===== src/rtl/bp_pkg.sv =====
// Shared types for the branch-predictor PHT update path: counter encoding,
// queued update record, controller FSM states and the saturating-counter step.
package bp_pkg;

  localparam int PHT_DW = 4;

  typedef enum logic [1:0] {
    SNT = 2'b00,
    WNT = 2'b01,
    WT  = 2'b10,
    ST  = 2'b11
  } pht_state_t;

  localparam pht_state_t PHT_INIT = WNT;

  typedef struct packed {
    logic [PHT_DW-1:0] idx;
    logic              taken;
    logic              pred;
  } bp_update_t;

  typedef enum logic [1:0] {
    IDLE,
    READ,
    WRITE,
    CLEAR
  } ctrl_state_t;

  // Two-bit counter step; holds at SNT and ST instead of wrapping.
  function automatic pht_state_t sat_next(input pht_state_t state, input logic taken);
    logic [1:0] s;
    s = state;
    if (taken && (s != 2'b11)) begin
      s = s + 2'd1;
    end else if (!taken && (s != 2'b00)) begin
      s = s - 2'd1;
    end
    return pht_state_t'(s);
  endfunction

endpackage


===== src/rtl/pht_update_ctrl_if.sv =====
// Resolved-branch update handshake from execute into the PHT update controller.
interface pht_update_ctrl_if
  import bp_pkg::*;
#(
  parameter int DW = PHT_DW
);
  logic          upd_valid;
  logic          upd_ready;
  logic [DW-1:0] upd_idx;
  logic          upd_taken;
  logic          upd_pred;

  modport master (
    output upd_valid,
    output upd_idx,
    output upd_taken,
    output upd_pred,
    input  upd_ready
  );

  modport slave (
    input  upd_valid,
    input  upd_idx,
    input  upd_taken,
    input  upd_pred,
    output upd_ready
  );
endinterface


===== src/rtl/bp_update_fifo.sv =====
// Small synchronous FIFO of pending PHT updates; flush drops everything queued.
module bp_update_fifo
  import bp_pkg::*;
#(
  parameter int QDEPTH = 4,
  localparam int AW   = $clog2(QDEPTH),
  localparam int CNTW = AW + 1
) (
  input  logic            clk,
  input  logic            reset,
  input  logic            flush,
  input  logic            push,
  input  bp_update_t      push_item,
  input  logic            pop,
  output bp_update_t      head,
  output logic [CNTW-1:0] count,
  output logic            full,
  output logic            empty
);

  bp_update_t      mem [QDEPTH];
  logic [AW-1:0]   wr_ptr_reg;
  logic [AW-1:0]   rd_ptr_reg;
  logic [CNTW-1:0] count_reg;
  logic            do_push;
  logic            do_pop;

  assign full    = (count_reg == CNTW'(QDEPTH));
  assign empty   = (count_reg == '0);
  assign count   = count_reg;
  assign do_push = push && !full && !flush;
  assign do_pop  = pop && !empty && !flush;

  // An empty queue presents an all-zero head so downstream addresses idle at 0.
  assign head = empty ? '0 : mem[rd_ptr_reg];

  always_ff @(posedge clk) begin
    if (do_push) begin
      mem[wr_ptr_reg] <= push_item;
    end
  end

  always_ff @(posedge clk or posedge reset) begin
    if (reset) begin
      wr_ptr_reg <= '0;
      rd_ptr_reg <= '0;
      count_reg  <= '0;
    end else if (flush) begin
      wr_ptr_reg <= '0;
      rd_ptr_reg <= '0;
      count_reg  <= '0;
    end else begin
      if (do_push) begin
        wr_ptr_reg <= wr_ptr_reg + 1'b1;
      end
      if (do_pop) begin
        rd_ptr_reg <= rd_ptr_reg + 1'b1;
      end
      case ({do_push, do_pop})
        2'b10:   count_reg <= count_reg + 1'b1;
        2'b01:   count_reg <= count_reg - 1'b1;
        default: count_reg <= count_reg;
      endcase
    end
  end

endmodule


===== src/rtl/pht_update_ctrl.sv =====
// Sequences execute-stage updates and clear sweeps into the single-write-port PHT,
// and serves fetch predictions with a bypass for the write in flight.
module pht_update_ctrl
  import bp_pkg::*;
#(
  parameter int DW     = PHT_DW,
  parameter int QDEPTH = 4,
  parameter int CW     = 16
) (
  input  logic                    clk,
  input  logic                    reset,
  pht_update_ctrl_if.slave        upd,
  input  logic                    clear_req,
  input  logic [DW-1:0]           pred_idx,
  output logic                    pred_taken,
  output logic                    busy,
  output logic [CW-1:0]           mispredicts,
  output logic                    pht_en,
  output logic [DW-1:0]           pht_waddr,
  output logic [1:0]              pht_next_state,
  input  logic [1:0]              pht_cur_state,
  output logic [DW-1:0]           pht_raddr,
  input  logic [1:0]              pht_pred_state
);

  localparam int CNTW = $clog2(QDEPTH) + 1;
  localparam logic [DW-1:0] SWEEP_LAST = '1;
  localparam logic [CW-1:0] MIS_MAX    = '1;

  ctrl_state_t     state_reg, state_next;
  logic [DW-1:0]   sweep_reg, sweep_next;
  logic [CW-1:0]   mis_reg, mis_next;

  bp_update_t      push_item;
  bp_update_t      head;
  logic [CNTW-1:0] fifo_count;
  logic            fifo_full;
  logic            fifo_empty;
  logic            ready;
  logic            push;
  logic            pop;
  logic            more_after_pop;

  assign ready         = !fifo_full && !clear_req && (state_reg != CLEAR);
  assign upd.upd_ready = ready;
  assign push          = upd.upd_valid && ready;
  assign push_item     = '{idx: upd.upd_idx, taken: upd.upd_taken, pred: upd.upd_pred};

  bp_update_fifo #(
    .QDEPTH (QDEPTH)
  ) u_fifo (
    .clk       (clk),
    .reset     (reset),
    .flush     (clear_req),
    .push      (push),
    .push_item (push_item),
    .pop       (pop),
    .head      (head),
    .count     (fifo_count),
    .full      (fifo_full),
    .empty     (fifo_empty)
  );

  // A push landing alongside the pop keeps the pipeline going straight to READ.
  assign more_after_pop = (fifo_count > CNTW'(1)) || push;

  always_comb begin
    state_next     = state_reg;
    sweep_next     = sweep_reg;
    mis_next       = mis_reg;
    pop            = 1'b0;
    pht_en         = 1'b0;
    pht_waddr      = head.idx;
    pht_next_state = PHT_INIT;

    case (state_reg)
      IDLE: begin
        if (!fifo_empty) begin
          state_next = READ;
        end
      end
      READ: begin
        state_next = WRITE;
      end
      WRITE: begin
        pht_en         = 1'b1;
        pht_next_state = sat_next(pht_state_t'(pht_cur_state), head.taken);
        pop            = 1'b1;
        if ((head.pred != head.taken) && (mis_reg != MIS_MAX)) begin
          mis_next = mis_reg + 1'b1;
        end
        state_next = more_after_pop ? READ : IDLE;
      end
      CLEAR: begin
        pht_en     = 1'b1;
        pht_waddr  = sweep_reg;
        sweep_next = sweep_reg + 1'b1;
        if (sweep_reg == SWEEP_LAST) begin
          state_next = IDLE;
        end
      end
      default: begin
        state_next = IDLE;
      end
    endcase

    if (clear_req) begin
      state_next = CLEAR;
      sweep_next = '0;
      mis_next   = '0;
    end
  end

  always_ff @(posedge clk or posedge reset) begin
    if (reset) begin
      state_reg <= IDLE;
      sweep_reg <= '0;
      mis_reg   <= '0;
    end else begin
      state_reg <= state_next;
      sweep_reg <= sweep_next;
      mis_reg   <= mis_next;
    end
  end

  // The table read misses this cycle's falling-edge commit, so forward it here.
  always_comb begin
    pred_taken = pht_pred_state[1];
    if ((state_reg == WRITE) && (pht_waddr == pred_idx)) begin
      pred_taken = pht_next_state[1];
    end
    if ((state_reg == CLEAR) && (sweep_reg <= pred_idx)) begin
      pred_taken = 1'b0;
    end
  end

  assign busy        = (state_reg != IDLE) || !fifo_empty;
  assign mispredicts = mis_reg;
  assign pht_raddr   = pred_idx;

endmodule


===== src/flat_wrapper.sv =====
// flat-port wrapper written by rule: the top's interface ports become plain ports
module pht_update_ctrl_flat import bp_pkg::*;
#(
  parameter int DW     = PHT_DW,
  parameter int QDEPTH = 4,
  parameter int CW     = 16
)
  (clk, reset, clear_req, pred_idx, pred_taken, busy, mispredicts, pht_en, pht_waddr, pht_next_state, pht_cur_state, pht_raddr, pht_pred_state, upd_upd_valid, upd_upd_idx, upd_upd_taken, upd_upd_pred, upd_upd_ready);
  pht_update_ctrl_if #(.DW(DW)) upd_i ();
  input  logic clk;
  input  logic reset;
  input  logic clear_req;
  input  logic [DW-1:0] pred_idx;
  output logic pred_taken;
  output logic busy;
  output logic [CW-1:0] mispredicts;
  output logic pht_en;
  output logic [DW-1:0] pht_waddr;
  output logic [1:0] pht_next_state;
  input  logic [1:0] pht_cur_state;
  output logic [DW-1:0] pht_raddr;
  input  logic [1:0] pht_pred_state;
  input wire logic [$bits(upd_i.upd_valid)-1:0] upd_upd_valid;
  input wire logic [$bits(upd_i.upd_idx)-1:0] upd_upd_idx;
  input wire logic [$bits(upd_i.upd_taken)-1:0] upd_upd_taken;
  input wire logic [$bits(upd_i.upd_pred)-1:0] upd_upd_pred;
  output wire logic [$bits(upd_i.upd_ready)-1:0] upd_upd_ready;
  assign upd_i.upd_valid = upd_upd_valid;
  assign upd_i.upd_idx = upd_upd_idx;
  assign upd_i.upd_taken = upd_upd_taken;
  assign upd_i.upd_pred = upd_upd_pred;
  assign upd_upd_ready = upd_i.upd_ready;
  pht_update_ctrl #(.DW(DW), .QDEPTH(QDEPTH), .CW(CW)) u_core (.clk(clk), .reset(reset), .upd(upd_i), .clear_req(clear_req), .pred_idx(pred_idx), .pred_taken(pred_taken), .busy(busy), .mispredicts(mispredicts), .pht_en(pht_en), .pht_waddr(pht_waddr), .pht_next_state(pht_next_state), .pht_cur_state(pht_cur_state), .pht_raddr(pht_raddr), .pht_pred_state(pht_pred_state));
endmodule

===== config.mk =====
export PLATFORM = asap7
export DESIGN_NAME = pht_update_ctrl_flat
export DESIGN_NICKNAME = d
export VERILOG_FILES = /design/src/rtl/bp_pkg.sv /design/src/rtl/pht_update_ctrl_if.sv /design/src/rtl/bp_update_fifo.sv /design/src/rtl/pht_update_ctrl.sv /design/src/flat_wrapper.sv
export SDC_FILE = /design/constraint.sdc
export NUM_CORES = 1
export LEC_CHECK = 0
export BUFFER_PORTS_ARGS = -buffer_cell BUFx3_ASAP7_75t_R
export CAP_MARGIN = 20
export CORE_AREA = 1 1 12.3 12.5
export CORNER = BC
export DETAILED_ROUTE_END_ITERATION = 10
export DIE_AREA = 0 0 13.3 13.5
export PLACE_DENSITY = 0.65
export SYNTH_ARGS = -nofsm -noshare
export SYNTH_HDL_FRONTEND = slang
export SYNTH_SLANG_ARGS = --single-unit

===== constraint.sdc =====
# times in ps, capacitances in fF
create_clock -name clk -period 315 [get_ports clk]
set_input_delay 47.25 -clock clk [delete_from_list [all_inputs] [get_ports clk]]
set_output_delay 47.25 -clock clk [all_outputs]
set_load 5 [all_outputs]

==> results.cfg, run 1 <==
[run_status]
status = finished clean

[worst_setup_path]
crit_top_cell = OAI21x1
critPathBufInv = 3
worstPathArrival_ps = 267
crit_chain = BUFx6f -> BUFx4f -> NAND2x1 -> OA211x2 -> OAI21x1 -> OAI21x1 -> XOR2x2 -> OR4x1 -> OAI21x1 -> BUFx3
critPathCaptureType = primary output
crit_family = compound AO/OA/AOI/OAI gates
worstPathMaxFanout = 6
cp.required_ps = 268
crit_type = flip-flop to primary output
worst_setup_path_start_kind = flip-flop
cpMaxStageDelayCell = DFFASRHQNx1
max_stage_delay_ps = 53

[yosys]
synth_ff_type = DFFASRHQNx1
synth_area_leaders = DFFASRHQNx1 25%, DFFHQNx1 16%, NAND2x1 7.6%, OA21x2 5.9%, OA211x2 4.2%
synthMostInstantiatedCell = INVx1
yosys.area_share.simple_pct = 25.1
synth_top_area_share_pct = 24.6
synth_fa_ha_area_share_pct = 1.47
ys_ff_latch = 53
netlist_instances = 335
synthTopCellsByCount = 40 x INVx1, 39 x NAND2x1, 29 x DFFASRHQNx1, 26 x OA21x2, 24 x DFFHQNx1
ys_seq_area_share_pct = 40.2
synth_comb_area_leader = simple AND/OR/NAND/NOR gates
synth_xor_area_share_pct = 5.08
synth.largest_area_cell = DFFASRHQNx1
postSynthAreaPerCell_sq_um = 0.134
synth_area_sq_um = 44.8
synth_cell_types = 43
synth_warnings = 1
synth_compound_area_share_pct = 20.4
synthArstFlopShare_pct = 54.7

[layout]
ff_latch_area_sq_um = 18.0
area_growth_pct = 20.1
largest_reg_flops = 24
fin_nets = 432
diodes = 0
drive_above_1_share_pct = 41.2
postLayoutCellArea_sq_um = 53.8
multi_input_area_sq_um = 23.3
fillCellCount = 662
finalNonFillerCells = 499

[hold_path]
hold_class = input port to flip-flop

[sta]
slew_violations = 0
skew_ps = 3.77
grt_setup_unrepaired = yes
max_freq_ghz = 3.18
setup_violations = 0
worst_slew_pin_slew_ps = 182
period_needed_ps = 314
slew_headroom_pct = 43.1
final.period_utilization_pct = 99.8
final_hold_viol_count = 0

[die]
start_util_pct = 35.1
rows = 42
die_h_um = 13.5
ios = 48
fp.dieArea_sq_um = 180
core_sq_um = 127
die_width_um = 13.3

[drt]
dr.pass1.iters = 2
drt_iter0_drc = 62
wire_per_inst_um = 1.67
drtAntennaViolNets = 0
vias = 3054
drc = 0
via_per_inst = 6.12
routed_wl_um = 835

[grt]
track_usage_pct = 5.87
grt_max_degree = 30
grt_overflow_total = 0
grt_pass1_wl_mm = 1.38
grt_pass1_vias = 2986

[placement]
gp_congestion = 0.533
dp_hpwl_um = 609
port_buffers = 46
dpl_cell_area_sq_um = 51.8
dp.cells = 482

[cts]
cts_tree = built
cts_max_level = 2
cts.clk_slew.worst_paths_ps = 26
root_buffer = BUFx4
cts_num_sinks = 53
cts_hold_buf = 0
clk_latency_ps = 46
cts_max_path_buffers = 2
cts_buffers = 5

[power]
powerDensity_nw_per_um2 = 8520
irDropWorstVdd_v = 0.00676
leakage_nw = 34.2

[run]
cap_violations = 0
## where the power goes
part,switching (W),internal (W)
Clock,0.0000923,0.0000868
Sequential,0.00000710,0.000206
Combinational,0.0000319,0.0000340
Total,0.000131,0.000326
## cells by family after synthesis
kind of cell    Yosys count
compound gates           81
xor+xnor                 14
fa+ha+maj                 5
buf+inv                  62
flops                    53
other cells               1
simple gates            119
## cell usage in the layout, fill, tap and decap left out, types with 9 or more instances in the layout
| cell | instances |
|---|---|
| BUFx3 | 62 |
| INVx1 | 40 |
| NAND2x1 | 39 |
| DFFASRHQNx1 | 29 |
| TIEHIx1 | 29 |
| OA21x2 | 26 |
| DFFHQNx1 | 24 |
| OA211x2 | 16 |
| AND2x2 | 16 |
| NOR2x1 | 15 |
| AO21x1 | 13 |
| AND3x1 | 12 |
| OAI21x1 | 12 |
| XNOR2x2 | 9 |
## per-stage QoR
stage               util, %  hold WS [ps]  worst slack (ps)  total power [W]  TNS, ps
finish                 42.2          14.6             0.783         0.000458        0
floorplan                 -          35.1              14.4         0.000271        0
global placement       40.6          36.0              23.5         0.000286        0
global route           42.2          13.2             -8.80         0.000473    -8.80
CTS                    42.0          14.2            -0.878         0.000461   -0.878
detailed placement     40.6          37.1              22.4         0.000286        0
## worst paths after layout
| kind | start | endpoint | slack (ps) | cells after the start |
|---|---|---|---|---|
| max in group asynchronous | reset | u_core.mispredicts[0] | 243 | 2 |
| max | u_core.u_fifo.rd_ptr_reg[0] | pred_taken | 0.8 | 10 |
| max reg2reg | u_core.mispredicts[2] | u_core.mispredicts[12] | 17 | 8 |
| min | upd_upd_idx[3] | u_core.u_fifo.mem[0][5] | 15 | 2 |
| min in group asynchronous | reset | u_core.mispredicts[9] | 47 | 2 |
| min reg2reg | u_core.u_fifo.mem[1][1] | u_core.u_fifo.mem[1][1] | 37 | 1 |
## final cells by class
class                      count  area share (%)
multi-input combinational    219            43.3
sequential                    53            33.5
timing repair buffer          65            10.7
tap                           84            4.56
inverter                      41            3.36
tie                           29            2.36
clock buffer                   6            1.76
clock inverter                 2           0.434
## timing repair
action	in CTS	in global routing
pin swaps	4	6
setup buffers	5	2
cloned	2	0
gates resized for setup	1	1
setup endpoints to repair	1	1
## metal layers
metal  GRT usage [%]  routed length, um  vias to the layer above
M4              1.17                 35                       47
M7                 0                  0                        -
M6                 0                  0                        0
M1                 -                  -                     1243
M5              2.04                 38                        0
M2              13.1                351                     1667
M3              12.2                410                       97
Note: power is estimated with default switching activity, not from simulation.
==> run 2: changes to the inputs <==
Settings changed: SETUP_SLACK_MARGIN set to 10.0.
==> run 2 against run 1 <==
  * Highest routed layer unchanged
  * Critical path type unchanged
  * Power barely moved
  * Critical endpoint unchanged
  * Sequential power barely moved
  * Die area did not move
  * Largest cell class unchanged
  * Register-to-register slack improved by 5 ps
  * Global-route usage did not move
  * Final cell count did not move
==> results.cfg, run 2 (synthesized netlist as in run 1, its figures left out) <==
[run_status]
status = finished clean

[power]
powerDensity_nw_per_um2 = 8510
switching_share_pct = 28.7
leakage_nw = 34.2
irDropWorstVdd_v = 0.00676
power.share.clock_pct = 39.1
pwr-share-comb_pct = 14.4
internal_power_w = 0.000326
p_sw_w = 0.000131
seq_power_share_pct = 46.5

[die]
die_width_um = 13.3
ios = 48
rows = 42
start_util_pct = 35.1
die_h_um = 13.5
fp.dieArea_sq_um = 180
core_sq_um = 127

[placement]
port_buffers = 46
dp_hpwl_um = 609
gp_congestion = 0.533
dp.cells = 482

[cts]
cts.clk_slew.worst_paths_ps = 26
cts_tree = built
root_buffer = BUFx4
cts_buffers = 5
cts_num_sinks = 53
cts_max_level = 2
cts_hold_buf = 0
clk_latency_ps = 46
cts_max_path_buffers = 2

[run]
cap_violations = 0

[worst_setup_path]
cp.required_ps = 268
critPathCaptureType = primary output
worstPathMaxFanout = 6
worst_setup_path_start_kind = flip-flop
worstPathArrival_ps = 267
crit_type = flip-flop to primary output

[sta]
grt_setup_unrepaired = yes
final.period_utilization_pct = 99.8
tns_ps = 0
slew_violations = 0
skew_ps = 3.77
worst_slew_pin_slew_ps = 182
final_hold_viol_count = 0
max_freq_ghz = 3.18
period_needed_ps = 314
slew_headroom_pct = 43.0
setup_violations = 0

[drt]
drtAntennaViolNets = 0
drt_iter0_drc = 67
dr.pass1.iters = 2
routed_wl_um = 836
drc = 0
vias = 3060
via_per_inst = 6.13
wire_per_inst_um = 1.68

[layout]
ff_latch_area_sq_um = 18.0
finalNonFillerCells = 499
fillCellCount = 662
largest_reg_flops = 24
diodes = 0
area_growth_pct = 20.2
layout_commonest_cell = BUFx3
multi_input_area_sq_um = 23.4
final_cell_mix = 62 x BUFx3, 40 x INVx1, 38 x NAND2x1, 29 x DFFASRHQNx1, 29 x TIEHIx1
drive_above_1_share_pct = 41.4
fin_nets = 432

[grt]
track_usage_pct = 5.87
grt_max_degree = 30
grt_pass1_wl_mm = 1.38
grt_pass1_vias = 2986
grt_overflow_total = 0

[hold_path]
hold_class = input port to flip-flop
## run 2: cell count changes in the layout (fill, tap and decap cells not counted)
cell / delta
NAND2x2: +1
NAND2x1: -1
## run 2: critical path: stages (launching register included)
cell and delay [ps]:
DFFASRHQNx1 53, BUFx6f 19, BUFx4f 15, NAND2x1 5, OA211x2 26, OAI21x1 12, OAI21x1 12, XOR2x2 24
OR4x1 28, OAI21x1 7, BUFx3 18
## run 2: power groups by stage
stage	Clock (W)	Combinational, W	Sequential (W)
2_1_floorplan	0	0.0000509	0.000220
3_3_place_gp	0	0.0000654	0.000220
3_5_place_dp	0	0.0000657	0.000220
4_1_cts	0.000182	0.0000659	0.000213
5_1_grt	0.000190	0.0000694	0.000213
6_report	0.000179	0.0000659	0.000213
## run 2: final cells by class
cell class                 count  area share [%]
clock buffer                   6            1.76
clock inverter                 2           0.433
inverter                      41            3.36
multi-input combinational    219            43.4
sequential                    53            33.4
tap                           84            4.55
tie                           29            2.36
timing repair buffer          65            10.7
## run 2: per-layer routing
metal	wire (um)	share of wire [%]	vias up	GRT usage [%]
M6	0	0	0	0
M7	0	0	-	0
M1	-	-	1243	-
M3	410	49	99	12.2
M5	38	4.5	0	2.04
M2	352	42	1671	13.1
M4	35	4.2	47	1.17
## run 2: stage by stage
| stage | utilization (%) | area (sq um) | hold slack (ps) | power, W | setup slack [ps] |
|---|---|---|---|---|---|
| finish | 42.3 | 53.8 | 14.6 | 0.000458 | 0.783 |
| global route | 42.3 | 53.8 | 13.2 | 0.000473 | -8.80 |
| CTS | 42.0 | 53.6 | 14.2 | 0.000461 | -0.878 |
| floorplan | - | 46.0 | 35.1 | 0.000271 | 14.4 |
| global placement | 40.6 | 51.8 | 36.0 | 0.000286 | 23.5 |
| detailed placement | 40.6 | 51.8 | 37.1 | 0.000286 | 22.4 |
## run 2: final timing paths
path,end,cells past startpoint,slack (ps),start
setup / recovery,pred_taken,10,0.8,u_core.u_fifo.rd_ptr_reg[0]
hold / removal,u_core.u_fifo.mem[0][5],2,15,upd_upd_idx[3]
setup reg to reg,u_core.mispredicts[8],7,22,u_core.mispredicts[2]
hold reg to reg,u_core.u_fifo.mem[1][1],1,37,u_core.u_fifo.mem[1][1]
max in group asynchronous,u_core.mispredicts[0],2,243,reset
min in group asynchronous,u_core.mispredicts[9],2,47,reset
## run 2: repair_timing
item,4_1_cts,5_1_grt
gates resized for setup,1,2
setup buffers,5,2
setup endpoints to repair,1,2
gates cloned,2,0
pin swaps,4,7
==> run 3: changes to the inputs <==
Settings changed: MAX_ROUTING_LAYER set to M5.
==> run 3 against run 2 <==
  * The run now ends with negative setup slack unresolved
  * First-iteration DRC count is 21% lower
  * Global-route usage grew 1.6 points
  * Clock skew is essentially flat
==> results.cfg, run 3 (synthesized netlist as in run 1, its figures left out) <==
[cts]
clk_latency_ps = 45
cts_max_level = 2
cts.clk_slew.worst_paths_ps = 25
root_buffer = BUFx4
cts_num_sinks = 53
cts_max_path_buffers = 2
cts_tree = built
cts_buffers = 5

[drt]
wire_per_inst_um = 1.69
drtAntennaViolNets = 0
drc = 0
routed_wl_um = 838
m3WireLength_um = 414
vias = 3135
dr.pass1.iters = 3
via_per_inst = 6.31
dr.max_layer_used = M5
routedLengthm2_um = 342
drt_iter0_drc = 53
m4_length_um = 40

[power]
switching_share_pct = 28.5
irDropWorstVdd_v = 0.00388
leakage_nw = 34.3
seq_power_share_pct = 46.6
power.share.clock_pct = 39.0
pwr-share-comb_pct = 14.4
internal_power_w = 0.000327
powerDensity_nw_per_um2 = 8500
p_sw_w = 0.000130

[sta]
worst_slew_pin_slew_ps = 181
timing.final.ws_setup_ps = -1.71
slew_headroom_pct = 43.3
grt_setup_unrepaired = yes
final_hold_viol_count = 0
final.period_utilization_pct = 101
setup_violations = 1
max_freq_ghz = 3.16
period_needed_ps = 317
slew_violations = 0
skew_ps = 3.74

[die]
start_util_pct = 35.1
die_h_um = 13.5
ios = 48
fp.dieArea_sq_um = 180
core_sq_um = 127
die_width_um = 13.3
rows = 42

[layout]
layout_commonest_cell = BUFx3
final_cell_mix = 59 x BUFx3, 40 x INVx1, 38 x NAND2x1, 29 x DFFASRHQNx1, 29 x TIEHIx1
drive_above_1_share_pct = 41.4
fillCellCount = 687
ff_latch_area_sq_um = 18.0
postLayoutCellArea_sq_um = 53.7
multi_input_area_sq_um = 23.4
diodes = 0
fin_nets = 430
finalNonFillerCells = 497
area_growth_pct = 20.1
largest_reg_flops = 24

[placement]
dp_hpwl_um = 605
port_buffers = 46
dp.cells = 482
gp_congestion = 0.574
dpl_cell_area_sq_um = 51.8

[grt]
grt_max_degree = 30
grt_pass1_wl_mm = 1.35
track_usage_pct = 7.48
grt_overflow_total = 0
grt_pass1_vias = 2879

[worst_setup_path]
worstPathArrival_ps = 269
cp.required_ps = 268
worstPathMaxFanout = 6
worst_setup_path_start_kind = flip-flop
critPathCaptureType = primary output
crit_type = flip-flop to primary output

[run]
cap_violations = 0

[run_status]
status = finished with violations
violations = negative setup slack

[hold_path]
hold_class = input port to flip-flop
-- run 3: cell types whose count changed in the layout (fill, tap and decap cells not counted) --
cell    delta
AO22x2     +1
AO22x1     -1
BUFx6f     +2
BUFx3      -3
BUFx4f     -1
-- run 3: cell type report --
cell class | count | share of cell area (%)
flip-flops and latches | 53 | 33.5
clock inverters | 2 | 0.434
repair buffers | 63 | 10.6
clock buffers | 6 | 1.76
tie cells | 29 | 2.36
well taps | 84 | 4.56
inverters | 41 | 3.36
multi-input cells | 219 | 43.5
-- run 3: worst max-delay path, cell delays in order (launching register included) --
cell and delay [ps]:
DFFASRHQNx1 50, BUFx6f 19, BUFx6f 15, OA211x2 22, OAI21x1 12, OA211x2 31
OR3x1 22, OR4x1 27, OAI21x1 7, BUFx3 18
-- run 3: per-layer routing --
metal / vias to the layer above / track usage, %
M6: 0 / -
M5: 0 / 2.21
M2: 1714 / 13.1
M3: 138 / 11.6
M1: 1238 / -
M4: 45 / 1.06
M7: - / -
-- run 3: path summary, 6_finish.rpt --
path / startpoint / end / cells after the start / slack, ps
min reg2reg: u_core.u_fifo.mem[1][1] / u_core.u_fifo.mem[1][1] / 1 / 37
max: u_core.u_fifo.rd_ptr_reg[0] / pred_taken / 9 / -2
max in group asynchronous: reset / u_core.u_fifo.rd_ptr_reg[0] / 2 / 243
min: upd_upd_idx[3] / u_core.u_fifo.mem[0][5] / 2 / 15
min in group asynchronous: reset / u_core.state_reg[1] / 2 / 45
max reg2reg: u_core.mispredicts[2] / u_core.mispredicts[8] / 7 / 19
-- run 3: power groups by stage --
stage	combinational (W)	clock [W]	sequential, W
2_1_floorplan	0.0000509	0	0.000220
3_3_place_gp	0.0000653	0	0.000220
3_5_place_dp	0.0000657	0	0.000220
4_1_cts	0.0000662	0.000182	0.000213
5_1_grt	0.0000693	0.000188	0.000213
6_report	0.0000658	0.000178	0.000213
-- run 3: what timing repair did --
action                                 in CTS  in global routing
pin swaps                                   7                  1
resized for setup                           5                  1
setup endpoints to repair                   1                  4
setup buffers                               6                  0
hold buffers                                0                  0
gates cloned                                1                  0
endpoints found under the hold margin       0                  0
-- run 3: metrics by stage --
stage / util (%) / worst slack, ps / hold WS, ps / total power, W / TNS (ps)
2_1_floorplan: - / 14.4 / 35.1 / 0.000271 / 0
3_3_place_gp: 40.6 / 23.7 / 36.0 / 0.000286 / 0
3_5_place_dp: 40.6 / 20.5 / 37.1 / 0.000286 / 0
4_1_cts: 42.1 / -1.20 / 14.1 / 0.000462 / -1.20
5_1_grt: 42.2 / -11.5 / 12.6 / 0.000470 / -11.5
6_report: 42.2 / -1.71 / 15.0 / 0.000457 / -1.71
